This run uses the IHP SG13G2 PDK with a modified .lib file. The gates' delay, capacitance and power values were changed, so the results differ from those of the original IHP SG13G2. The other PDK files (.lef, .gds, wire RC) are unchanged.

`src/rtl/cpu_monitor_pkg.sv`:
```
// Shared types and constants for the CPU run monitor and its trace buffer.
package cpu_monitor_pkg;

    typedef enum logic [1:0] {IDLE, RUN, HALT, DUMP} mon_state_e;

    localparam logic [1:0] CAUSE_NONE    = 2'b00;
    localparam logic [1:0] CAUSE_TRAP    = 2'b01;
    localparam logic [1:0] CAUSE_TIMEOUT = 2'b10;

    localparam logic [31:0] TRAP_DEFAULT = 32'h44000300;

    typedef struct packed {
        logic [31:0] pc;
        logic [31:0] instr;
    } trace_entry_t;

endpackage

```
`src/rtl/trace_ring_buffer.sv`:
```
// Circular trace store: keeps the last DEPTH writes and replays them oldest first.
module trace_ring_buffer #(
    parameter int DEPTH = 16,
    parameter int WIDTH = 64
) (
    input  logic                     clock,
    input  logic                     reset,
    input  logic                     wr_en,
    input  logic [WIDTH-1:0]         wr_data,
    input  logic                     rd_start,
    input  logic                     rd_adv,
    output logic [WIDTH-1:0]         rd_data,
    output logic [$clog2(DEPTH):0]   fill,
    output logic                     rd_last
);
    localparam int AW = $clog2(DEPTH);
    localparam logic [AW:0] FULL = (AW+1)'(DEPTH);

    logic [WIDTH-1:0] mem [DEPTH];
    logic [AW-1:0]    wr_ptr, rd_ptr, rd_cnt;

    // Storage needs no reset: fill gates what is ever read out.
    always_ff @(posedge clock)
        if (wr_en) mem[wr_ptr] <= wr_data;

    always_ff @(posedge clock or posedge reset) begin
        if (reset) begin
            wr_ptr <= '0;
            fill   <= '0;
            rd_ptr <= '0;
            rd_cnt <= '0;
        end else begin
            if (wr_en) begin
                wr_ptr <= wr_ptr + AW'(1);
                if (fill != FULL) fill <= fill + (AW+1)'(1);
            end
            // When full, wr_ptr - DEPTH wraps back to wr_ptr, the oldest slot.
            if (rd_start) begin
                rd_ptr <= wr_ptr - fill[AW-1:0];
                rd_cnt <= '0;
            end else if (rd_adv) begin
                rd_ptr <= rd_ptr + AW'(1);
                rd_cnt <= rd_cnt + AW'(1);
            end
        end
    end

    assign rd_data = mem[rd_ptr];
    assign rd_last = ({1'b0, rd_cnt} == fill - (AW+1)'(1));

endmodule

```
`src/rtl/cpu_run_monitor.sv`:
```
// Run-control monitor beside the CPU core: trap/watchdog halt, cycle and
// retire counters, and a post-halt trace drain over valid/ready.
module cpu_run_monitor
    import cpu_monitor_pkg::*;
#(
    parameter int          DEPTH     = 16,
    parameter int          CNT_W     = 32,
    parameter int          TIMEOUT   = 150,
    parameter logic [31:0] TRAP_WORD = TRAP_DEFAULT
) (
    input  logic             clock,
    input  logic             reset,
    input  logic             run_en,
    input  logic             instr_valid,
    input  logic [31:0]      instr,
    input  logic [31:0]      pc,
    output logic             halt,
    output logic [1:0]       halt_cause,
    output logic [CNT_W-1:0] cycle_count,
    output logic [CNT_W-1:0] instr_count,
    input  logic             dump_req,
    output logic             dump_valid,
    input  logic             dump_ready,
    output logic [31:0]      dump_pc,
    output logic [31:0]      dump_instr,
    output logic             dump_last
);
    localparam int AW = $clog2(DEPTH);
    localparam logic [CNT_W-1:0] CNT_MAX = '1;
    localparam logic [CNT_W-1:0] TO_LAST = CNT_W'(TIMEOUT > 0 ? TIMEOUT - 1 : 0);

    mon_state_e   state, state_nxt;
    logic [1:0]   cause_nxt;
    logic         active, retire, trap, timeout, start_dump, accept, rd_last;
    logic [AW:0]  fill;
    trace_entry_t wr_entry, rd_entry;

    assign active     = (state == RUN) && run_en;
    assign retire     = active && instr_valid;
    assign trap       = retire && (instr == TRAP_WORD);
    assign timeout    = active && (TIMEOUT != 0) && (cycle_count == TO_LAST);
    assign dump_valid = (state == DUMP);
    assign accept     = dump_valid && dump_ready;
    assign start_dump = (state == HALT) && dump_req && (fill != '0);
    assign halt       = (state == HALT) || (state == DUMP);
    assign wr_entry   = '{pc: pc, instr: instr};

    always_comb begin
        state_nxt = state;
        cause_nxt = halt_cause;
        case (state)
            IDLE: if (run_en) state_nxt = RUN;
            RUN: begin
                // Trap takes priority over a coincident watchdog expiry.
                if (trap) begin
                    state_nxt = HALT;
                    cause_nxt = CAUSE_TRAP;
                end else if (timeout) begin
                    state_nxt = HALT;
                    cause_nxt = CAUSE_TIMEOUT;
                end
            end
            HALT: if (start_dump) state_nxt = DUMP;
            DUMP: if (accept && rd_last) state_nxt = HALT;
            default: state_nxt = IDLE;
        endcase
    end

    always_ff @(posedge clock or posedge reset) begin
        if (reset) begin
            state       <= IDLE;
            halt_cause  <= CAUSE_NONE;
            cycle_count <= '0;
            instr_count <= '0;
        end else begin
            state      <= state_nxt;
            halt_cause <= cause_nxt;
            if (active && cycle_count != CNT_MAX) cycle_count <= cycle_count + CNT_W'(1);
            if (retire && instr_count != CNT_MAX) instr_count <= instr_count + CNT_W'(1);
        end
    end

    trace_ring_buffer #(.DEPTH(DEPTH), .WIDTH(64)) u_ring (
        .clock    (clock),
        .reset    (reset),
        .wr_en    (retire),
        .wr_data  (wr_entry),
        .rd_start (start_dump),
        .rd_adv   (accept),
        .rd_data  (rd_entry),
        .fill     (fill),
        .rd_last  (rd_last)
    );

    assign dump_pc    = dump_valid ? rd_entry.pc    : '0;
    assign dump_instr = dump_valid ? rd_entry.instr : '0;
    assign dump_last  = dump_valid && rd_last;

endmodule

```
`config.mk`:
```
export PLATFORM = ihp-sg13g2
export DESIGN_NAME = cpu_run_monitor
export DESIGN_NICKNAME = d
export VERILOG_FILES = /design/src/rtl/cpu_monitor_pkg.sv /design/src/rtl/trace_ring_buffer.sv /design/src/rtl/cpu_run_monitor.sv
export SDC_FILE = /design/constraint.sdc
export NUM_CORES = 1
export LEC_CHECK = 0
export ABC_AREA = 0
export BUFFER_PORTS_ARGS = -buffer_cell sg13g2_buf_2
export CAP_MARGIN = 20
export CORE_ASPECT_RATIO = 1.25
export CORE_UTILIZATION = 43
export CTS_CLUSTER_DIAMETER = 30
export CTS_CLUSTER_SIZE = 8
export DETAILED_ROUTE_END_ITERATION = 10
export LIB_FILES = /design/modified/sg13g2_stdcell_typ_1p20V_25C.lib
export SLEW_MARGIN = 10
export SYNTH_ARGS = -nofsm -noshare
export SYNTH_HDL_FRONTEND = slang
export SYNTH_SLANG_ARGS = --single-unit
export TNS_END_PERCENT = 10
```
`constraint.sdc`:
```
create_clock -name clock -period 2.4 [get_ports clock]
set_clock_uncertainty 0.2 [all_clocks]
set_input_delay 0 -clock clock [delete_from_list [all_inputs] [get_ports clock]]
set_output_delay 0 -clock clock [all_outputs]
set_load 0.05 [all_outputs]
```
`ihp-sg13g2_excerpts/config.mk`:
```
# Some lines of ihp-sg13g2/config.mk
# A value set with ?= is a default, which the design's own settings replace.
export DONT_USE_CELLS += \
sg13g2_lgcp_1 \
sg13g2_sighold \
sg13g2_slgcp_1 \
sg13g2_dfrbp_2
export IO_PLACER_V ?= Metal2
export IO_PLACER_H ?= Metal3
export MIN_ROUTING_LAYER    ?= Metal2
export MAX_ROUTING_LAYER    ?= Metal5
```
`ihp-sg13g2_excerpts/tech.lef`:
```
# Some lines of ihp-sg13g2/lef/sg13g2_tech.lef
LAYER Metal2
  TYPE ROUTING ;
  DIRECTION VERTICAL ;
  PITCH 0.48 ;
  WIDTH 0.20 ;
END Metal2
LAYER Metal3
  TYPE ROUTING ;
  DIRECTION HORIZONTAL ;
  PITCH 0.42 ;
  WIDTH 0.20 ;
END Metal3
LAYER Metal4
  TYPE ROUTING ;
  DIRECTION VERTICAL ;
  PITCH 0.48 ;
  WIDTH 0.20 ;
END Metal4
LAYER Metal5
  TYPE ROUTING ;
  DIRECTION HORIZONTAL ;
  PITCH 0.42 ;
  WIDTH 0.20 ;
END Metal5
# Some lines of ihp-sg13g2/lef/sg13g2_stdcell.lef
SITE CoreSite
  CLASS CORE ;
  SIZE 0.48 BY 3.78 ;
END CoreSite
```
`ihp-sg13g2_excerpts/setRC.tcl`:
```
# Some lines of ihp-sg13g2/setRC.tcl
# Resistance in kohm and capacitance in pF, per um of wire. Final timing uses extracted values instead.
set_layer_rc -layer Metal2 -resistance 2.53519E-03 -capacitance 1.69121E-04
set_layer_rc -layer Metal3 -resistance 1.54329E-03 -capacitance 1.82832E-04
set_layer_rc -layer Metal4 -resistance 6.31424E-04 -capacitance 1.66454E-04
set_layer_rc -layer Metal5 -resistance 6.84051E-04 -capacitance 8.57431E-05
set_wire_rc -signal -resistance 2.07259E-03 -capacitance 1.73072E-04
set_wire_rc -clock -resistance 2.48603E-03 -capacitance 1.44812E-04
```
`ihp-sg13g2_excerpts/modified/cells.lib`:
```
/* modified .lib: these are not the original PDK's values */
/* An excerpt, not the whole library; the values are the modified ones that the flow read. It holds,
   for a selection of cell families, the type with the most total area after synthesis of run 1. It
   also covers part of the worst setup path after layout of run 1. Some of that path's arcs have
   their delay table, with only the index points near the path's slews and loads. Where several
   tables fit an arc's edges, the slowest sets its delay; tables that set no delay on this path are
   left out. Further tables are examples, with their first few index points only. Everything else is
   left out. */
/* /design/modified/sg13g2_stdcell_typ_1p20V_25C.lib (modified) */
library (sg13g2_stdcell_typ_1p20V_25C) {
  delay_model : table_lookup;
  capacitive_load_unit (1,pf);
  leakage_power_unit : "1pW";
  time_unit : "1ns";
  voltage_unit : "1V";
  input_threshold_pct_fall : 50;
  input_threshold_pct_rise : 50;
  nom_voltage : 1.2;
  output_threshold_pct_fall : 50;
  output_threshold_pct_rise : 50;
  slew_lower_threshold_pct_fall : 20;
  slew_lower_threshold_pct_rise : 20;
  slew_upper_threshold_pct_fall : 80;
  slew_upper_threshold_pct_rise : 80;
  power_lut_template (POWER_7x7ds1) {
    variable_1 : input_transition_time;
    variable_2 : total_output_net_capacitance;
  }
  lu_table_template (TIMING_DELAY_7x7ds1) {
    variable_1 : input_net_transition;
    variable_2 : total_output_net_capacitance;
  }
  power_lut_template (passive_POWER_7x1ds1) {
    variable_1 : input_transition_time;
  }
  cell (sg13g2_a221oi_1) {
    area : 14.5152;
    cell_leakage_power : 206.791;
    pin (Y) {
      direction : "output";
      function : "!((A1*A2)+(B1*B2)+C1)";
      timing () {
        related_pin : "A1";
        timing_sense : negative_unate;
        timing_type : combinational;
        cell_rise (TIMING_DELAY_7x7ds1) {
          index_1 ("0.0186, 0.0966, 0.174");
          index_2 ("0.001, 0.0234");
          values ( \
            "0.120673, 0.347305", \
            "0.152705, 0.381714", \
            "0.174936, 0.407651" \
          );
        }
      }
    }
    pin (A1) {
      direction : "input";
      capacitance : 0.0024919;
      rise_capacitance : 0.00247065;
      fall_capacitance : 0.00251315;
    }
    pin (A2) {
      direction : "input";
      capacitance : 0.00252207;
      rise_capacitance : 0.00256264;
      fall_capacitance : 0.00248152;
    }
    pin (B1) {
      direction : "input";
      capacitance : 0.00245661;
      rise_capacitance : 0.00244962;
      fall_capacitance : 0.00246359;
    }
    pin (B2) {
      direction : "input";
      capacitance : 0.0025373;
      rise_capacitance : 0.00259161;
      fall_capacitance : 0.00248299;
    }
    pin (C1) {
      direction : "input";
      capacitance : 0.00239896;
      rise_capacitance : 0.00246403;
      fall_capacitance : 0.00233388;
    }
  }
  cell (sg13g2_and2_1) {
    area : 9.072;
    cell_leakage_power : 185.774;
    pin (X) {
      direction : "output";
      function : "(A*B)";
      timing () {
        related_pin : "A";
        timing_sense : positive_unate;
        timing_type : combinational;
        cell_rise (TIMING_DELAY_7x7ds1) {
          index_1 ("0.0186, 0.0966");
          index_2 ("0.001, 0.0234, 0.039");
          values ( \
            "0.0967943, 0.19722, 0.261026", \
            "0.143791, 0.245638, 0.309333" \
          );
        }
      }
    }
    pin (A) {
      direction : "input";
      capacitance : 0.00231373;
      rise_capacitance : 0.00231538;
      fall_capacitance : 0.00231207;
    }
    pin (B) {
      direction : "input";
      capacitance : 0.00230787;
      rise_capacitance : 0.00235644;
      fall_capacitance : 0.00225929;
    }
  }
  cell (sg13g2_buf_1) {
    area : 7.2576;
    cell_leakage_power : 147.825;
    pin (X) {
      direction : "output";
      function : "A";
      timing () {
        related_pin : "A";
        timing_sense : positive_unate;
        timing_type : combinational;
        cell_rise (TIMING_DELAY_7x7ds1) {
          index_1 ("0.0966, 0.174, 0.3294");
          index_2 ("0.0234, 0.039, 0.0648, 0.108");
          values ( \
            "0.179074, 0.23145, 0.317628, 0.462029", \
            "0.204935, 0.257212, 0.343535, 0.487742", \
            "0.243245, 0.295423, 0.381356, 0.525395" \
          );
        }
      }
      internal_power () {
        related_pin : "A";
        rise_power (POWER_7x7ds1) {
          index_1 ("0.0186, 0.0966");
          index_2 ("0.001, 0.0234");
          values ( \
            "0.00531441, 0.00569571", \
            "0.00506204, 0.00537457" \
          );
        }
      }
    }
    pin (A) {
      direction : "input";
      capacitance : 0.00221812;
      rise_capacitance : 0.00224688;
      fall_capacitance : 0.00218937;
    }
  }
  cell (sg13g2_dfrbpq_1) {
    area : 48.9888;
    cell_leakage_power : 459.464;
    pin (Q) {
      direction : "output";
      function : "IQ";
      timing () {
        related_pin : "CLK";
        timing_sense : non_unate;
        timing_type : rising_edge;
        cell_rise (TIMING_DELAY_7x7ds1) {
          index_1 ("0.0186, 0.0966");
          index_2 ("0.001, 0.0234");
          values ( \
            "0.12036, 0.170598", \
            "0.14929, 0.199971" \
          );
        }
      }
    }
    pin (CLK) {
      direction : "input";
      capacitance : 0.00288047;
      rise_capacitance : 0.00308812;
      fall_capacitance : 0.0026382;
      internal_power () {
        rise_power (passive_POWER_7x1ds1) {
          index_1 ("0.0186, 0.0966, 0.174");
          values ( \
            "0.0112677, 0.0108737, 0.0109006" \
          );
        }
      }
    }
    pin (D) {
      direction : "input";
      capacitance : 0.0014764;
      rise_capacitance : 0.00146591;
      fall_capacitance : 0.00148691;
    }
    pin (RESET_B) {
      direction : "input";
      capacitance : 0.00529013;
      rise_capacitance : 0.00530045;
      fall_capacitance : 0.00528152;
    }
    ff (IQ,IQN) {
      clear : "RESET_B'";
      clocked_on : "CLK";
      next_state : "D";
    }
  }
  cell (sg13g2_dlygate4sd3_1) {
    area : 16.3296;
    pin (X) {
      direction : "output";
      function : "A";
      timing () {
        related_pin : "A";
        timing_sense : positive_unate;
        timing_type : combinational;
        cell_fall (TIMING_DELAY_7x7ds1) {
          index_1 ("0.0186, 0.0966");
          index_2 ("0.001, 0.0234, 0.039");
          values ( \
            "0.430716, 0.524462, 0.571831", \
            "0.48249, 0.576208, 0.622956" \
          );
        }
      }
    }
    pin (A) {
      direction : "input";
      capacitance : 0.00147171;
      rise_capacitance : 0.0014535;
      fall_capacitance : 0.00148994;
    }
  }
  cell (sg13g2_inv_1) {
    area : 5.4432;
    cell_leakage_power : 78.124;
    pin (Y) {
      direction : "output";
      function : "!(A)";
      timing () {
        related_pin : "A";
        timing_sense : negative_unate;
        timing_type : combinational;
        cell_rise (TIMING_DELAY_7x7ds1) {
          index_1 ("0.0186, 0.0966, 0.174");
          index_2 ("0.001, 0.0234, 0.039");
          values ( \
            "0.0185082, 0.0764072, 0.115323", \
            "0.0358501, 0.114641, 0.155108", \
            "0.0445134, 0.144927, 0.190113" \
          );
        }
      }
    }
    pin (A) {
      direction : "input";
      capacitance : 0.00232263;
      rise_capacitance : 0.00236455;
      fall_capacitance : 0.00228073;
    }
  }
  cell (sg13g2_mux2_1) {
    area : 18.144;
    cell_leakage_power : 234.022;
    pin (X) {
      direction : "output";
      function : "(!S*A0)+(S*A1)";
      timing () {
        related_pin : "S";
        timing_sense : negative_unate;
        timing_type : combinational;
        when : "(A0 * !A1)";
        cell_fall (TIMING_DELAY_7x7ds1) {
          index_1 ("0.0966, 0.174, 0.3294");
          index_2 ("0.001, 0.0234, 0.039");
          values ( \
            "0.154793, 0.214197, 0.246821", \
            "0.173939, 0.233238, 0.265996", \
            "0.201404, 0.260787, 0.293455" \
          );
        }
      }
      internal_power () {
        related_pin : "S";
        rise_power (POWER_7x7ds1) {
          index_1 ("0.0186, 0.0966, 0.174");
          index_2 ("0.001, 0.0234");
          values ( \
            "0.00608144, 0.00633644", \
            "0.00602024, 0.00626231", \
            "0.00599933, 0.00619397" \
          );
        }
      }
    }
    pin (A0) {
      direction : "input";
      capacitance : 0.00233566;
      rise_capacitance : 0.00237133;
      fall_capacitance : 0.00229999;
    }
    pin (A1) {
      direction : "input";
      capacitance : 0.00242307;
      rise_capacitance : 0.0024586;
      fall_capacitance : 0.00238755;
    }
    pin (S) {
      direction : "input";
      capacitance : 0.00424226;
      rise_capacitance : 0.00428114;
      fall_capacitance : 0.00420339;
    }
  }
  cell (sg13g2_nand3_1) {
    area : 9.072;
    pin (Y) {
      direction : "output";
      function : "!(A*B*C)";
      timing () {
        related_pin : "C";
        timing_sense : negative_unate;
        timing_type : combinational;
        cell_fall (TIMING_DELAY_7x7ds1) {
          index_1 ("0.174, 0.3294");
          index_2 ("0.001, 0.0234, 0.039");
          values ( \
            "0.10788, 0.270198, 0.372429", \
            "0.133109, 0.319063, 0.427184" \
          );
        }
      }
    }
    pin (A) {
      direction : "input";
      capacitance : 0.0025054;
      rise_capacitance : 0.00253669;
      fall_capacitance : 0.00247411;
    }
    pin (B) {
      direction : "input";
      capacitance : 0.00261826;
      rise_capacitance : 0.00270997;
      fall_capacitance : 0.00252654;
    }
    pin (C) {
      direction : "input";
      capacitance : 0.00259188;
      rise_capacitance : 0.00269722;
      fall_capacitance : 0.00248654;
    }
  }
  cell (sg13g2_nand4_1) {
    area : 10.8864;
    cell_leakage_power : 63.1845;
    pin (Y) {
      direction : "output";
      function : "!(A*B*C*D)";
    }
    pin (A) {
      direction : "input";
      capacitance : 0.0024978;
      rise_capacitance : 0.00252515;
      fall_capacitance : 0.00247043;
    }
    pin (B) {
      direction : "input";
      capacitance : 0.002619;
      rise_capacitance : 0.00270307;
      fall_capacitance : 0.00253491;
    }
    pin (C) {
      direction : "input";
      capacitance : 0.00263529;
      rise_capacitance : 0.00273043;
      fall_capacitance : 0.00254016;
    }
    pin (D) {
      direction : "input";
      capacitance : 0.00260943;
      rise_capacitance : 0.0027155;
      fall_capacitance : 0.00250336;
    }
  }
  cell (sg13g2_nor2_1) {
    area : 7.2576;
    cell_leakage_power : 81.265;
    pin (Y) {
      direction : "output";
      function : "!(A+B)";
      timing () {
        related_pin : "A";
        timing_sense : negative_unate;
        timing_type : combinational;
        cell_rise (TIMING_DELAY_7x7ds1) {
          index_1 ("0.174, 0.3294");
          index_2 ("0.001, 0.0234, 0.039");
          values ( \
            "0.0768986, 0.226572, 0.315977", \
            "0.0923207, 0.273385, 0.369079" \
          );
        }
      }
    }
    pin (A) {
      direction : "input";
      capacitance : 0.00282783;
      rise_capacitance : 0.00280133;
      fall_capacitance : 0.00285434;
    }
    pin (B) {
      direction : "input";
      capacitance : 0.00271473;
      rise_capacitance : 0.00278328;
      fall_capacitance : 0.00264617;
    }
  }
  cell (sg13g2_o21ai_1) {
    area : 9.072;
    cell_leakage_power : 108.91;
    pin (Y) {
      direction : "output";
      function : "!((A1+A2)*B1)";
      timing () {
        related_pin : "A1";
        timing_sense : negative_unate;
        timing_type : combinational;
        cell_rise (TIMING_DELAY_7x7ds1) {
          index_1 ("0.0186, 0.0966, 0.174");
          index_2 ("0.001, 0.0234");
          values ( \
            "0.0568153, 0.190083", \
            "0.0810461, 0.217627", \
            "0.0968014, 0.2412" \
          );
        }
      }
    }
    pin (A1) {
      direction : "input";
      capacitance : 0.00310183;
      rise_capacitance : 0.00318705;
      fall_capacitance : 0.00301661;
    }
    pin (A2) {
      direction : "input";
      capacitance : 0.00307335;
      rise_capacitance : 0.00324534;
      fall_capacitance : 0.00290137;
    }
    pin (B1) {
      direction : "input";
      capacitance : 0.00295286;
      rise_capacitance : 0.00303565;
      fall_capacitance : 0.00287007;
    }
  }
  cell (sg13g2_or4_1) {
    area : 14.5152;
    cell_leakage_power : 127.832;
    pin (X) {
      direction : "output";
      function : "(A+B+C+D)";
      timing () {
        related_pin : "A";
        timing_sense : positive_unate;
        timing_type : combinational;
        cell_rise (TIMING_DELAY_7x7ds1) {
          index_1 ("0.0186, 0.0966, 0.174");
          index_2 ("0.001, 0.0234");
          values ( \
            "0.0547155, 0.111125", \
            "0.0896103, 0.145896", \
            "0.113723, 0.171009" \
          );
        }
      }
    }
    pin (A) {
      direction : "input";
      capacitance : 0.00248434;
      rise_capacitance : 0.00249698;
      fall_capacitance : 0.00247169;
    }
    pin (B) {
      direction : "input";
      capacitance : 0.00239726;
      rise_capacitance : 0.00243096;
      fall_capacitance : 0.00236358;
    }
    pin (C) {
      direction : "input";
      capacitance : 0.00236581;
      rise_capacitance : 0.00241476;
      fall_capacitance : 0.00231688;
    }
    pin (D) {
      direction : "input";
      capacitance : 0.002287;
      rise_capacitance : 0.00238711;
      fall_capacitance : 0.00218689;
    }
  }
  cell (sg13g2_tiehi) {
    area : 7.2576;
    cell_leakage_power : 55.1628;
    pin (L_HI) {
      direction : "output";
      function : "1";
    }
  }
  cell (sg13g2_xnor2_1) {
    area : 14.5152;
    cell_leakage_power : 190.872;
    pin (Y) {
      direction : "output";
      function : "!(A^B)";
      timing () {
        related_pin : "A";
        timing_sense : non_unate;
        timing_type : combinational;
        cell_rise (TIMING_DELAY_7x7ds1) {
          index_1 ("0.0186, 0.0966, 0.174");
          index_2 ("0.001, 0.0234");
          values ( \
            "0.0669072, 0.22929", \
            "0.100783, 0.268857", \
            "0.121828, 0.303031" \
          );
        }
      }
    }
    pin (A) {
      direction : "input";
      capacitance : 0.00483474;
      rise_capacitance : 0.00486328;
      fall_capacitance : 0.0048062;
    }
    pin (B) {
      direction : "input";
      capacitance : 0.00437595;
      rise_capacitance : 0.00439426;
      fall_capacitance : 0.00435763;
    }
  }
}
```
Results with the modified .lib:
After elaboration in Yosys (flattened, before gate mapping)
Memories as Yosys holds them, arrays and structs flattened.
Index checks and enable logic that the tools add are counted.
{ "totals": {"register_bits": 85, "ramBits": 1024, "inputBits": 70, "word_cells": 64, "memories": 1} }
{ "mem_list": {"columns": ["name", "depth", "width", "rd", "rd_clocked_by_memory_dff", "wr", "line_no", "rtl"], "rows": [
  ["u_ring.mem", 16, 64, 1, 0, 1, "trace_ring_buffer.sv:19", "logic [WIDTH-1:0] mem [DEPTH];"]
]} }
{ "op_classes": {"n_addsub": 8, "n_eq_ne": 13, "n_mux": 15, "n_reduce_logical": 19} }
{ "ops": {"columns": ["op", "n"], "rows": [
  ["32-bit by 1-bit adder with 32-bit output (second input constant)", 2],
  ["32-bit 2-to-1 mux", 2],
  ["32-bit != test (second input constant)", 2],
  ["32-bit by 31-bit equality test with 1-bit output (second input constant)", 1],
  ["32-bit by 8-bit equality test with 1-bit output (second input constant)", 1],
  ["4-bit 2-to-1 mux", 4],
  ["4-bit by 1-bit adder with 4-bit output (second input constant)", 3],
  ["2-bit 2-to-1 mux", 6],
  ["1-bit logical AND", 11],
  ["2-bit one-hot mux with 4 select lines", 1],
  ["5-bit by 1-bit adder with 5-bit output (second input constant)", 1],
  ["4-bit by 5-bit equality test with 1-bit output", 1],
  ["5-bit != test (second input constant)", 1],
  ["5-bit nonzero test", 1],
  ["5-bit by 1-bit subtractor with 5-bit output (second input constant)", 1],
  ["2-bit equality test (second input constant)", 2],
  ["2-bit != test (second input constant)", 2],
  ["2-bit AND reduction", 2],
  ["4-bit AND reduction", 1],
  ["2-bit nonzero test", 2],
  ["4-bit subtractor", 1],
  ["3-bit != test (second input constant)", 1],
  ["2-bit by 1-bit equality test with 1-bit output (second input constant)", 1],
  ["2-bit zero test", 1],
  ["other kinds (3)", 4]
]} }

Depth between registers and ports, before layout
Gate-level depths: netlist of run 1.
{ "depth": {"word_depth": 6, "ltp_mapped": 11, "ltp_nobuf": 6} }

Modules after synthesis
Synthesis of run 1 repeated with hierarchy kept, for this count alone.
{ "unflattened": {"hier_cells": 3359, "hier_area_um2": 94671.7} }
{ "by_module_without_submodules": {"columns": ["module", "n_inst", "cells_each", "area_per_inst_um2", "seq_area_each_um2"], "rows": [
  ["trace_ring_buffer", 1, 2927, 87722.6, 50997.3],
  ["cpu_run_monitor", 1, 432, 6949.2, 3331.2]
]} }

Worst setup path after synthesis of run 1
No wires, ideal clock.
{ "synth_path": {"path_kind": "register -> register", "startpoint": "register instr_count[2]", "endpoint": "register instr_count[31]", "arrival_time_ps": 1594, "required_ps": 2108, "setup_slack_ps": 514, "stages_incl_launch_ff": 10, "path_buffers": 4, "synth_period_minus_slack_ps": 1886, "path_cell_list": "dfrbpq_1 -> buf_4 -> and3_1 -> buf_2 -> and4_1 -> buf_4 -> and3_1 -> buf_2 -> and3_2 -> a21o_1"} }
{ "synth_between": {"elab_chain_len": 2} }
{ "synth_lines": {"columns": ["element", "line_no", "rtl"], "rows": [
  ["from (decl)", "cpu_run_monitor.sv:20", "output logic [CNT_W-1:0] instr_count,"],
  ["from (signal assigned)", "cpu_run_monitor.sv:79", "if (retire && instr_count != CNT_MAX) instr_count <= instr_count + CNT_W'(1);"],
  ["branches (longest 2 deep; another with 32-bit by 1-bit adder with 32-bit output)", null, null]
]} }
Parallel ways; which one is timed is not known.
A chain may end at the register's enable or synchronous reset.

Worst setup path in the final report of run 1
{ "layout_path": {"startpoint": "input run_en", "endpoint": "memory u_ring.mem[14][48]"} }
{ "layout_between": {"elab_chain_len": 4} }
{ "layout_lines": {"columns": ["element", "line_no", "rtl"], "rows": [
  ["from (decl)", "cpu_run_monitor.sv:13", "input logic run_en,"],
  ["1-bit logical AND", "cpu_run_monitor.sv:38", "assign active = (state == RUN) && run_en;"],
  ["1-bit logical AND", "cpu_run_monitor.sv:39", "assign retire = active && instr_valid;"],
  ["1-bit 2-to-1 mux", "trace_ring_buffer.sv:24", "if (wr_en) mem[wr_ptr] <= wr_data;"],
  ["1-bit 2-to-1 mux (not written as such)", "trace_ring_buffer.sv:24", null],
  ["to (decl)", "trace_ring_buffer.sv:19", null]
]} }
Every way passes these cells.

The excerpt's cells in the synthesized netlist of run 1
{ "synth_cells_by_type": {"columns": ["lib_cell", "n", "area_um2"], "rows": [
  ["dfrbpq_1", 1109, 54328.6],
  ["mux2_1", 1104, 20031.0],
  ["buf_1", 235, 1705.5],
  ["xnor2_1", 53, 769.3],
  ["and2_1", 58, 526.2],
  ["nand4_1", 38, 413.7],
  ["nor2_1", 46, 333.8],
  ["a221oi_1", 21, 304.8],
  ["nand3_1", 29, 263.1],
  ["o21ai_1", 25, 226.8],
  ["inv_1", 22, 119.8],
  ["or4_1", 2, 29.0],
  ["tiehi", 1, 7.3],
  ["other types (24)", 719, 15813.6],
  ["total", 3462, 94872.4]
]} }

Worst setup path after layout of run 1, arc by arc
Loads are pin plus wire capacitance. Wire resistance can move a delay away from a plain table lookup.
{ "layout_path_start": {"path_kind": "input -> register", "input_arrival_ns": 0.0000} }
{ "layout_arcs": {"columns": ["lib_cell", "arc", "edges", "wire_delay_in_ns", "in_slew_ns", "load_pF", "arc_delay_ns", "out_arrival_ns"], "rows": [
  ["dlygate4sd3_1", "A -> X", "rise -> rise", 0.0000, 0.0000, 0.0042, 0.4157, 0.4157],
  ["buf_2", "A -> X", "rise -> rise", 0.0000, 0.0464, 0.0040, 0.0889, 0.5047],
  ["dlygate4sd3_1", "A -> X", "rise -> rise", 0.0000, 0.0262, 0.0113, 0.4615, 0.9662],
  ["nand3b_1", "B -> Y", "rise -> fall", 0.0002, 0.0775, 0.0131, 0.1644, 1.1308],
  ["nor2_2", "B -> Y", "fall -> rise", 0.0001, 0.1438, 0.0458, 0.2146, 1.3456],
  ["nand3_1", "C -> Y", "rise -> fall", 0.0018, 0.2053, 0.0192, 0.2486, 1.5959],
  ["nor2_1", "A -> Y", "fall -> rise", 0.0002, 0.2038, 0.0125, 0.1599, 1.7560],
  ["buf_1", "A -> X", "rise -> rise", 0.0001, 0.1322, 0.0442, 0.2594, 2.0155],
  ["mux2_1", "S -> X", "rise -> fall", 0.0024, 0.2222, 0.0018, 0.1847, 2.2026],
  ["dlygate4sd3_1", "A -> X", "fall -> fall", 0.0000, 0.0310, 0.0023, 0.4445, 2.6471]
]} }
{ "layout_capture": {"arrival_time_ns": 2.6471, "required_ns": 2.6502, "setup_slack_ns": 0.0031} }

Results with the modified .lib:
==> metrics.md, run 1 <==
| Metric | Value |
|---|---|
| Non-Filler Instances | 5,547 |
| Register area share after synthesis | between 50% and 60% |
| CTS H-Tree Depth | 6 |
| Endpoint type of the worst setup path | flip-flop |
| Critical Path Start Type | input pin |
| HP Class | reg -> reg |
| Top FF cell, synth | dfrbpq_1 |
| # IOs | slightly above 200 |
| TritonCTS clock tree | done |
| WS Path Type | in -> reg |
| Critical Path End | u_ring.mem[14][48] |
| All-Layer GR Usage | 9.622% |
| Port Buffers | approximately 200 |
| Fill cells | 10,180 |
| Violated checks | max-fanout violations |
| Cts bufs inserted | 367 |
| Final net count | 5,397 |
| Final Setup Violations | 0 |
| CP most frequent cell | dlygate4sd3_1 |
| Pins over their fanout limit | 1 |
| Outcome | complete, but fails checks |
| Die Y | 560.2 um |
| Clk sinks | 1,109 |
| LEAKAGE | between 6 and 7 uW |
| Largest family of logic cells by synthesized area | multiplexers |
| CP Cell Sequence | dlygate4sd3_1 > buf_2 > dlygate4sd3_1 > nand3b_1 > nor2_2 > nand3_1 > nor2_1 > buf_1 > mux2_1 > dlygate4sd3_1 |
| Area fraction in compound gates after synthesis | between 1 and 1.5% |
| Synth-to-Final Area Change | 35.45% |
| Worst skew pair latency | 0.54 ns |
| Syn avg cell area | 27.40 um2 |
| Worst EP required | 2.65 ns |
| CP peak stage delay | 0.46 ns |
| Drt drc | 0 |
| Largest net degree at the start of global routing | 17 |
| FF-to-FF setup slack | ~0.26 ns |
| Endpoints failing hold | 0 |
| Clock Pin Slew Worst Setup and Hold Paths | 0.02 ns |
| Commonest non-fill, non-tap cell in the layout | dfrbpq_1 |
| Mux cell area share after synthesis | 31.68% |
| Headroom to the max-slew limit | 81.24% |
| DR WL Metal4 | 2196 um |
| Max-cap violations | 0 |
| Antenna fix cells | 0 |
| Core Rows | 138 |
| Clk buf depth | 4 |
| Synthesized cell area | 94,870 um2 |
| Final worst hold slack | 0.03845 ns |
| Simple-gate share of the synthesized area | under 10% |
| Synth unique cells | 37 |
| Share of cells above drive strength 1 | 19.29% |
| Clock root buffer | buf_16 |
| Worst R2R End | u_ring.mem[14][48] |
| Fmax | 417.2 MHz |
| Slew Viols, Final | 0 |
| Finished Cell Area | approximately 130,000 um2 |
| Placed Area | roughly 100,000 um2 |
| R2r startpoint | state[0] |
| Crit path DAT | 2.65 ns |
| Worst R2R Path Depth | 7 |
| Final min period | 2.397 ns |
| DP HPWL | 137,000 um |
| Mapped Cells | between 3,000 and 4,000 |
| CP startpoint | run_en |
| Pwr/cell area | 516.7 nW/um2 |
| Initial Util | between 40% and 50% |
| Die Wd | 455.1 um |
| CORE AREA | 218,800 um2 |
| Xor and xnor area share after synthesis | 1.193% |
| Worst-path maximum fanout | 8 |
| Wl on Metal2 | 105,000 um |
| Worst vdd ir | 28,010 uV |
| DP Cell Count | approximately 4,800 |
| WL final | 192,500 um |
| Setup WS post-layout | 0.003072 ns |
| Least-Margin Pin Slew | 0.4703 ns |
| Wire length per cell | 34.70 um |
| Period Utilization, post-route | 99.87% |
| Worst path slowest cell | dlygate4sd3_1 |
| Initial antenna violation count | 3 |
| DIE AREA | 254,900 um2 |
| Initial detailed-routing violation count | 1,327 |
| Pre-CTS setup slack | 0.1509 ns |
| Total gr overflow | 0 |
| RSZ-0062 raised after global routing | yes |
| RePlAce Congestion | between 0.4 and 0.5 |
| Num tapcells | 0 |
| Global-route wire length before repair | approximately 280,000 um |
| Via Count | ~32,000 |
| Most frequent cells in the layout | dfrbpq_1 (1,106), mux2_1 (1,104), tiehi (1,024) |
| Syn. warnings | 1 |
| Vias in the first global route | roughly 35,000 |
| Drt first pass iters | 5 |
| Register bit total from synthesis | 1,109 |
| Drt via density | 5.750 |
| Antenna-violating nets left | 0 |
| Metal3 Wirelength | approximately 85,000 um |
[area by class of cell]
| type | instances | area [um2] | area share [%] |
|---|---|---|---|
| Timing Repair Buffer | 899 | 10780 | 8.389 |
| Tie cell | 1024 | 7432 | 5.783 |
| Multi-Input combinational cell | 1904 | 35810 | 27.87 |
| Inverter | 22 | 119.8 | 0.09319 |
| Sequential cell | 1109 | 54330 | 42.28 |
| Clock inverter | 117 | 1085 | 0.8444 |
| Clock buffer | 472 | 18940 | 14.74 |
[logic make-up (layout without fill, tap and decap cells)]
group                     Yosys count  count (layout)
xor gates and xnor gates           78              78
DFF                              1109            1109
muxes                            1367            1367
other                               1            1024
AOI/OAI and AO/OA                 100             100
buffers and inverters             448            1510
and+or+nand+nor                   359             359
[stage by stage]
step | util, % | setup TNS, ns | total power [uW]
floorplan | - | 0 | 31210
global placement | 47.73 | 0 | 33240
detailed placement | 47.73 | 0 | 33220
CTS | 58.25 | -2.329 | 65950
global route | 58.72 | -1.286 | 67870
finish | 58.72 | 0 | 66390
[layer usage]
metal   part of all wire (%)  up-vias  track usage, %
Metal3                    44      305           15.66
Metal1                     -    16780               -
Metal5                0.0036        -               0
Metal4                   1.1        2         0.09651
Metal2                    55    14810           23.46
[registers in the layout, indices dropped and copies added (netlist names)]
signal and flops:
cycle_count 32, u_ring.rd_cnt 4, u_ring.fill 5, state 2
u_ring.rd_ptr 4, instr_count 32, halt_cause 2, u_ring.mem 1024
u_ring.wr_ptr 4
[Yosys cell counts (21+ instances only)]
cell	number	share of area [%]
a21oi_1	29	0.28
buf_1	235	1.8
nand2b_1	24	0.23
xor2_1	25	0.38
mux4_1	263	11
buf_8	60	1.5
nor3_1	35	0.33
buf_4	52	0.80
nand4_1	38	0.44
nand3_1	29	0.28
xnor2_1	53	0.81
buf_2	75	0.72
inv_1	22	0.13
nor2_1	46	0.35
nand2_1	50	0.38
and2_1	58	0.55
a221oi_1	21	0.32
mux2_1	1104	21
o21ai_1	25	0.24
dfrbpq_1	1109	57
[critical path: cells and delay by family]
kind	cells	cell delay, ns
buffers and inverters	5	1.67
and+or+nand+nor	4	0.78
muxes	1	0.18
[what timing repair did]
action	CTS	global route
pin swaps	3	13
cloned	0	0
setup endpoints to repair	64	120
gates resized for setup	128	112
hold endpoints to repair	1150	1
setup buffers	0	16
hold buffers	141	1
[power breakdown]
part	internal [uW]	total, uW	switching [uW]
clock	23500	32300	8830
sequential	25600	25700	81.6
combinational	4840	8380	3540
total	53900	66400	12400
[worst min path at each step]
stage               cells after the start            start                 end
finish                                  1  instr_count[28]     instr_count[28]
global route                            4        instr[16]   u_ring.mem[0][16]
CTS                                     3        instr[30]  u_ring.mem[15][30]
detailed placement                      2           pc[13]   u_ring.mem[6][45]
global placement                        2           pc[13]   u_ring.mem[6][45]
floorplan                               2       dump_ready            state[0]
(Power assumes the default switching activity.)
==> run 2, diff against run 1 <==
--- a/config.mk
+++ b/config.mk
@@ -9,11 +9,12 @@
 export BUFFER_PORTS_ARGS = -buffer_cell sg13g2_buf_2
 export CAP_MARGIN = 20
 export CORE_ASPECT_RATIO = 1.25
-export CORE_UTILIZATION = 43
+export CORE_UTILIZATION = 51
 export CTS_CLUSTER_DIAMETER = 30
 export CTS_CLUSTER_SIZE = 8
 export DETAILED_ROUTE_END_ITERATION = 10
 export LIB_FILES = /design/modified/sg13g2_stdcell_typ_1p20V_25C.lib
+export PLACE_DENSITY = 0.71
 export SLEW_MARGIN = 10
 export SYNTH_ARGS = -nofsm -noshare
 export SYNTH_HDL_FRONTEND = slang
Results with the modified .lib:
==> metrics.md, run 2 (same netlist as run 1, synthesis figures left out) <==
| Metric | Value |
|---|---|
| CP startpoint | instr_valid |
| LEAKAGE | 4.900 uW (-28%) |
| Worst-path maximum fanout | 8 (unchanged) |
| Finished Cell Area | 127,300 um2 (-0.97%) |
| Die Wd | 420.8 um (-7.5%) |
| Port Buffers | 202 (unchanged) |
| Global-route wire length before repair | 274,800 um (-2.7%) |
| Most used routing layer | Metal2 |
| Metal4 Resource Use GR | 0.05172% (-0.045 points) |
| CORE AREA | 185,000 um2 (-15%) |
| Final Setup Violations | 0 (unchanged) |
| Critical Path Start Type | input pin |
| Wire length per cell | 33.56 um (-3.3%) |
| RePlAce Congestion | 0.4593 (-5.7%) |
| Least-Margin Pin Slew | 0.6745 ns (+0.2042 ns) |
| Headroom to the max-slew limit | 73.10% (-8.1 points) |
| Core Util, Final | 68.78% (+10 points) |
| Worst vdd ir | 9897 uV (-65%) |
| Worst R2R End | u_ring.mem[13][37] |
| Cts bufs inserted | 352 (-4.1%) |
| Final net count | 5,341 (-1.0%) |
| Pins over their fanout limit | 1 (unchanged) |
| # IOs | 203 (unchanged) |
| Drt drc | 0 (unchanged) |
| Initial Util | 51.27% (+7.9 points) |
| Vias in the first global route | 34,950 (-0.33%) |
| Worst R2R Path Depth | 7 (unchanged) |
| Die Y | 517.2 um (-7.7%) |
| DIE AREA | 217,600 um2 (-15%) |
| Drt via density | 5.814 (+1.1%) |
| Synth-to-Final Area Change | 34.14% |
| Largest Register | u_ring.mem |
| Worst EP required | 2.64 ns (about the same) |
| Endpoint type of the worst setup path | flip-flop |
| HP Class | reg -> reg |
| R2r startpoint | state[1] |
| Slew Viols, Final | 0 (unchanged) |
| Via Count | 31,980 (+0.26%) |
| Clock Pin Slew Worst Setup and Hold Paths | 0.03 ns (about the same) |
| Antenna fix cells | 0 (unchanged) |
| All-Layer GR Usage | 10.83% (+1.2 points) |
| DP HPWL | 127,500 um (-7.0%) |
| Initial detailed-routing violation count | 1,471 (+11%) |
| Outcome | complete, but fails checks |
| Core Rows | 127 (-8.0%) |
| FF-to-FF setup slack | 0.11 ns (-0.15 ns) |
| Largest net degree at the start of global routing | 17 (unchanged) |
| Final min period | 2.357 ns (-0.03971 ns) |
| Total gr overflow | 0 (unchanged) |
| Largest regs | u_ring.mem (1024), cycle_count (32), instr_count (32) |
| Clk sinks | 1,109 (unchanged) |
| Hold Path Cell Cnt | 1 (unchanged) |
| Max-cap violations | 0 (unchanged) |
| Clock root buffer | buf_16 |
| RSZ-0062 raised after global routing | yes |
| Pwr/cell area | 517.4 nW/um2 (+0.14%) |
| Share of cells above drive strength 1 | 18.76% (-0.53 points) |
| Pre-CTS setup slack | 0.01371 ns (-0.1372 ns) |
| Most frequent cells in the layout | mux2_1 (1,104), dfrbpq_1 (1,104), tiehi (1,024) |
| WS Path Type | in -> reg |
| Antenna-violating nets left | 0 (unchanged) |
| Placed Area | 103,900 um2 (-0.56%) |
| Hold_sp | instr_count[28] |
| GRT Metal2 Usage | 26.85% (+3.4 points) |
| DP Cell Count | 4,771 (-0.62%) |
| WL final | 184,600 um (-4.1%) |
| Post-CTS setup buffers | 0 (unchanged) |
| Non-Filler Instances | 5,500 (-0.85%) |
| Endpoints failing hold | 0 (unchanged) |
| TritonCTS clock tree | done |
| Period Utilization, post-route | 98.22% (-1.7 points) |
| Worst skew pair latency | 0.53 ns (about the same) |
| Clk buf depth | 4 (unchanged) |
| Initial antenna violation count | 2 (-1) |
| Setup WS post-layout | 0.04279 ns (+0.03971 ns) |
| CTS H-Tree Depth | 6 (unchanged) |
| Fmax | 424.2 MHz (+1.7%) |
| Metal3 usage | 17.27% (+1.6 points) |
| Violated checks | max-fanout violations |
| Num tapcells | 0 (unchanged) |
| Final worst hold slack | 0.04195 ns (+0.003498 ns) |
| Drt first pass iters | 5 (unchanged) |
| Max reg flops | 1,024 (unchanged) |
| Critical Path End | u_ring.mem[13][37] |
| Crit path DAT | 2.59 ns (-0.06 ns) |
run 2: changes by cell type in the layout (fill, tap and decap cells not counted), sizes merged:
| cell | before | now |
|---|---|---|
| buf | 1229 | 1175 |
| dlygate4sd3 | 142 | 146 |
| inv | 139 | 142 |
run 2: layer usage:
layer   up-vias  wire [um]
Metal2    14960     101600
Metal3      347      80590
Metal4        0       2358
Metal5        -          0
Metal1    16670          -
run 2: through the flow:
| stage | setup TNS (ns) | power (uW) |
|---|---|---|
| floorplan | 0 | 31210 |
| global placement | 0 | 32940 |
| detailed placement | 0 | 32970 |
| CTS | -1.256 | 65660 |
| global route | -1.640 | 67220 |
| finish | 0 | 65840 |
run 2: what timing repair did:
item / 4_1_cts / 5_1_grt
endpoints found under the setup margin: 70 / 120
resized for setup: 110 / 77
pin swaps: 1 / 4
endpoints found under the hold margin: 1113 / 0
hold buffers: 146 / 0
run 2: critical path, stage by stage:
cell	delay (ns)
dlygate4sd3_1	0.41
buf_2	0.08
dlygate4sd3_1	0.43
inv_1	0.06
or2_2	0.16
nor3_2	0.18
nand3_1	0.61
buf_4	0.31
buf_4	0.19
mux2_1	0.15
run 2: final cells by class:
type | count | area, um2
clock inverter | 120 | 1121
timing repair buffer | 858 | 9475
tie | 1024 | 7432
sequential | 1109 | 54340
fill | 7342 | 57770
clock buffer | 463 | 18970
inverter | 22 | 119.8
multi-input combinational | 1904 | 35810
run 2: worst min-delay path by stage:
| stage | endpoint | slack, ns |
|---|---|---|
| floorplan | state[0] | -0.03 |
| global route | u_ring.mem[1][41] | 0.0001 |
| finish | instr_count[28] | 0.04 |
| global placement | u_ring.mem[0][35] | -0.01 |
| CTS | u_ring.mem[5][45] | 0.002 |
| detailed placement | u_ring.mem[2][51] | -0.009 |
run 2: where the power goes:
group / switching, uW / total (uW) / internal (uW)
clock network: 8830 / 32400 / 23600
logic: 3420 / 7720 / 4310
registers: 90.6 / 25700 / 25600
==> run 3, diff against run 2 <==
--- a/config.mk
+++ b/config.mk
@@ -18,5 +18,6 @@
 export SLEW_MARGIN = 10
 export SYNTH_ARGS = -nofsm -noshare
 export SYNTH_HDL_FRONTEND = slang
+export SYNTH_HIERARCHICAL = 1
 export SYNTH_SLANG_ARGS = --single-unit
 export TNS_END_PERCENT = 10
Results with the modified .lib:
==> metrics.md, run 3 <==
| Metric | Value |
|---|---|
| CP peak stage delay | 0.25 ns (-0.36 ns) |
| Wire length per cell | 33.75 um (+0.58%) |
| Largest Register | u_ring/mem |
| Most frequent cells in the layout | dfrbpq_1 (1,106), mux2_1 (1,063), tiehi (1,024) |
| Fill cells | 7,256 (-1.2%) |
| Synth unique cells | 37 (unchanged) |
| Register bit total from synthesis | 1,109 (unchanged) |
| Syn. warnings | 4 (+3) |
| Top cell type's share of synthesized area | 57.39% (+0.12 points) |
| Worst-path maximum fanout | 8 (unchanged) |
| Critical Path Start Type | flip-flop |
| Max-cap violations | 0 (unchanged) |
| Commonest non-fill, non-tap cell in the layout | dfrbpq_1 |
| Headroom to the max-slew limit | 77.83% (+4.7 points) |
| TritonCTS clock tree | done |
| Core Rows | 127 (unchanged) |
| Final worst hold slack | 0.04647 ns (+0.004523 ns) |
| CP most frequent cell | a221oi_1 |
| Port Buffers | 202 (unchanged) |
| Slew Viols, Final | 0 (unchanged) |
| Via Count | 31,360 (-1.9%) |
| Initial Util | 51.23% (about the same) |
| All-Layer GR Usage | 10.85% (+0.026 points) |
| Worst skew pair latency | 0.52 ns (about the same) |
| Initial antenna violation count | 1 (-1) |
| Total gr overflow | 0 (unchanged) |
| Clock root buffer | buf_16 |
| Synth cell count leaders | dfrbpq_1 (1,109), mux2_1 (1,063), mux4_1 (292) |
| Clk buf depth | 4 (unchanged) |
| Final Setup Violations | 0 (unchanged) |
| Drt first pass iters | 5 (unchanged) |
| Non-Filler Instances | 5,457 (-0.78%) |
| Register area share after synthesis | 57.39% (+0.12 points) |
| Largest net degree at the start of global routing | 17 (unchanged) |
| Syn avg cell area | 28.18 um2 (+2.8%) |
| Antenna-violating nets left | 0 (unchanged) |
| Period Utilization, post-route | 95.59% (-2.6 points) |
| Die Wd | 420.4 um (about the same) |
| Violated checks | max-fanout violations |
| Leading area contributor after synthesis | dfrbpq_1 |
| Crit path DAT | 2.09 ns (-0.50 ns) |
| Max reg flops | 1,024 (unchanged) |
| CORE AREA | 184,800 um2 (-0.12%) |
| RePlAce Congestion | 0.4976 (+8.3%) |
| Setup WS post-layout | 0.1058 ns (+0.06297 ns) |
| Num tapcells | 0 (unchanged) |
| Worst R2R Path Depth | 8 (+1) |
| Mapped Cells | 3,359 (-3.0%) |
| Synth-to-Final Area Change | 34.44% |
| DP HPWL | 129,400 um (+1.5%) |
| Hold Path Cell Cnt | 1 (unchanged) |
| Clk sinks | 1,109 (unchanged) |
| Synthesized cell area | 94,670 um2 (-0.21%) |
| Most common cell in the synthesized netlist | dfrbpq_1 |
| Pwr/cell area | 517.4 nW/um2 (about the same) |
| HP Class | reg -> reg |
| DIE AREA | 217,200 um2 (-0.19%) |
| Vias in the first global route | 34,880 (-0.19%) |
| Drt drc | 0 (unchanged) |
| Worst path slowest cell | a221oi_1 |
| Clock Pin Slew Worst Setup and Hold Paths | 0.02 ns (about the same) |
| Largest regs | u_ring/mem (1024), cycle_count (32), instr_count (32) |
| Final min period | 2.294 ns (-0.06297 ns) |
| WL final | 184,200 um (-0.21%) |
| RSZ-0062 raised after global routing | yes |
| Worst vdd ir | 10,250 uV (+3.5%) |
| Setup TNS Final | 0 ns (unchanged) |
| DP Cell Count | 4,717 (-1.1%) |
| Cts bufs inserted | 358 (+1.7%) |
| Pre-CTS setup slack | 0.02335 ns (+0.009640 ns) |
| Endpoints failing hold | 0 (unchanged) |
| WS Path Type | reg -> out |
| Drt via density | 5.747 (-1.1%) |
| Worst EP required | 2.20 ns (-0.44 ns) |
| Fmax | 435.9 MHz (+2.7%) |
| Area contributors post-synth | dfrbpq_1 (57%), mux2_1 (20%), mux4_1 (12%) |
| Outcome | complete, but fails checks |
| Least-Margin Pin Slew | 0.5558 ns (-0.1187 ns) |
| Top FF cell, synth | dfrbpq_1 |
| Global-route wire length before repair | 274,300 um (-0.18%) |
| Endpoint type of the worst setup path | output pin |
| CP Cell Sequence | buf_8 > buf_1 > nor2b_1 > a221oi_1 > or2_1 > a221oi_1 > and2_1 > buf_2 |
| Share of cells above drive strength 1 | 19.22% (+0.46 points) |
| Initial detailed-routing violation count | 1,180 (-20%) |
| Pins over their fanout limit | 1 (unchanged) |
| CTS H-Tree Depth | 6 (unchanged) |
| # IOs | 203 (unchanged) |
| LEAKAGE | 4.909 uW (+0.18%) |
| Antenna fix cells | 0 (unchanged) |
| Final net count | 5,296 (-0.84%) |
| Die Y | 516.7 um (about the same) |
## run 3: changes by cell type in the layout (fill, tap and decap cells not counted), moves of 9 or more
cell,change
mux2_1,-41
buf_2,+27
or2_1,+9
mux4_1,+29
nand2_1,-11
nand2b_1,-9
nor2b_1,+14
nor3_2,-15
inv_1,+10
a22oi_1,-19
and2_1,+21
buf_1,-29
## run 3: worst paths after layout
kind                                  start                 to  slack, ns
max                        u_ring/rd_ptr[1]         dump_pc[9]       0.11
min                         instr_count[28]    instr_count[28]       0.05
max reg2reg                        state[1]  u_ring/mem[7][55]       0.26
min reg2reg                 instr_count[28]    instr_count[28]       0.05
max in group asynchronous             reset   u_ring/rd_ptr[2]       1.13
min in group asynchronous             reset      halt_cause[0]       0.22
## run 3: cell type report
type,count,area [um2],share of cell area (%)
sequential,1109,54330,42.69
multi-input combinational,1849,35540,27.92
clock buffer,470,19140,15.04
timing repair buffer,851,9506,7.468
tie,1024,7432,5.839
clock inverter,121,1143,0.8981
inverter,33,181.4,0.1426
## run 3: routing by layer
layer,wire length [um],global-route usage [%]
Metal5,33,0
Metal4,1733,0.01921
Metal3,80440,17.34
Metal2,102000,26.92
## run 3: cell families (layout without fill, tap and decap cells)
logic type	Yosys count	after routing	share of synthesized area [%]
XOR/XNOR	68	68	1.043
AND/OR/NAND/NOR	356	356	3.567
multiplexers	1355	1355	32.12
AO/OA/AOI/OAI	70	70	0.7838
flip-flops	1109	1109	57.39
other	1	1024	0.007666
buffers and inverters	400	1475	5.088
## run 3: power breakdown
group | switching, uW | internal, uW | total, uW
clock | 8860 | 23800 | 32700
combinational | 3000 | 4480 | 7490
sequential | 98.9 | 25600 | 25700
## run 3: per-stage QoR
step | total power [uW] | area, um2 | util [%]
after CTS | 65690 | 126800 | 68.63
after global placement | 32730 | 103800 | 56.19
after detailed placement | 32770 | 103800 | 56.19
after floorplan | 31430 | 102100 | -
final | 65850 | 127300 | 68.87
after global routing | 67150 | 127300 | 68.87
## run 3: repair_timing
item,in CTS,in global routing
gates resized for setup,113,47
pin swaps,6,9
endpoints found under the setup margin,64,62
setup buffers,0,4
hold buffers,138,7
hold endpoints to repair,1121,24
## run 3: worst max-delay path: cells and delay by family (launching register included)
kind	cells	cell delay, ns
flip-flops	1	0.21
AND/OR/NAND/NOR	3	0.50
buffers and inverters	3	0.44
AO/OA/AOI/OAI	2	0.41
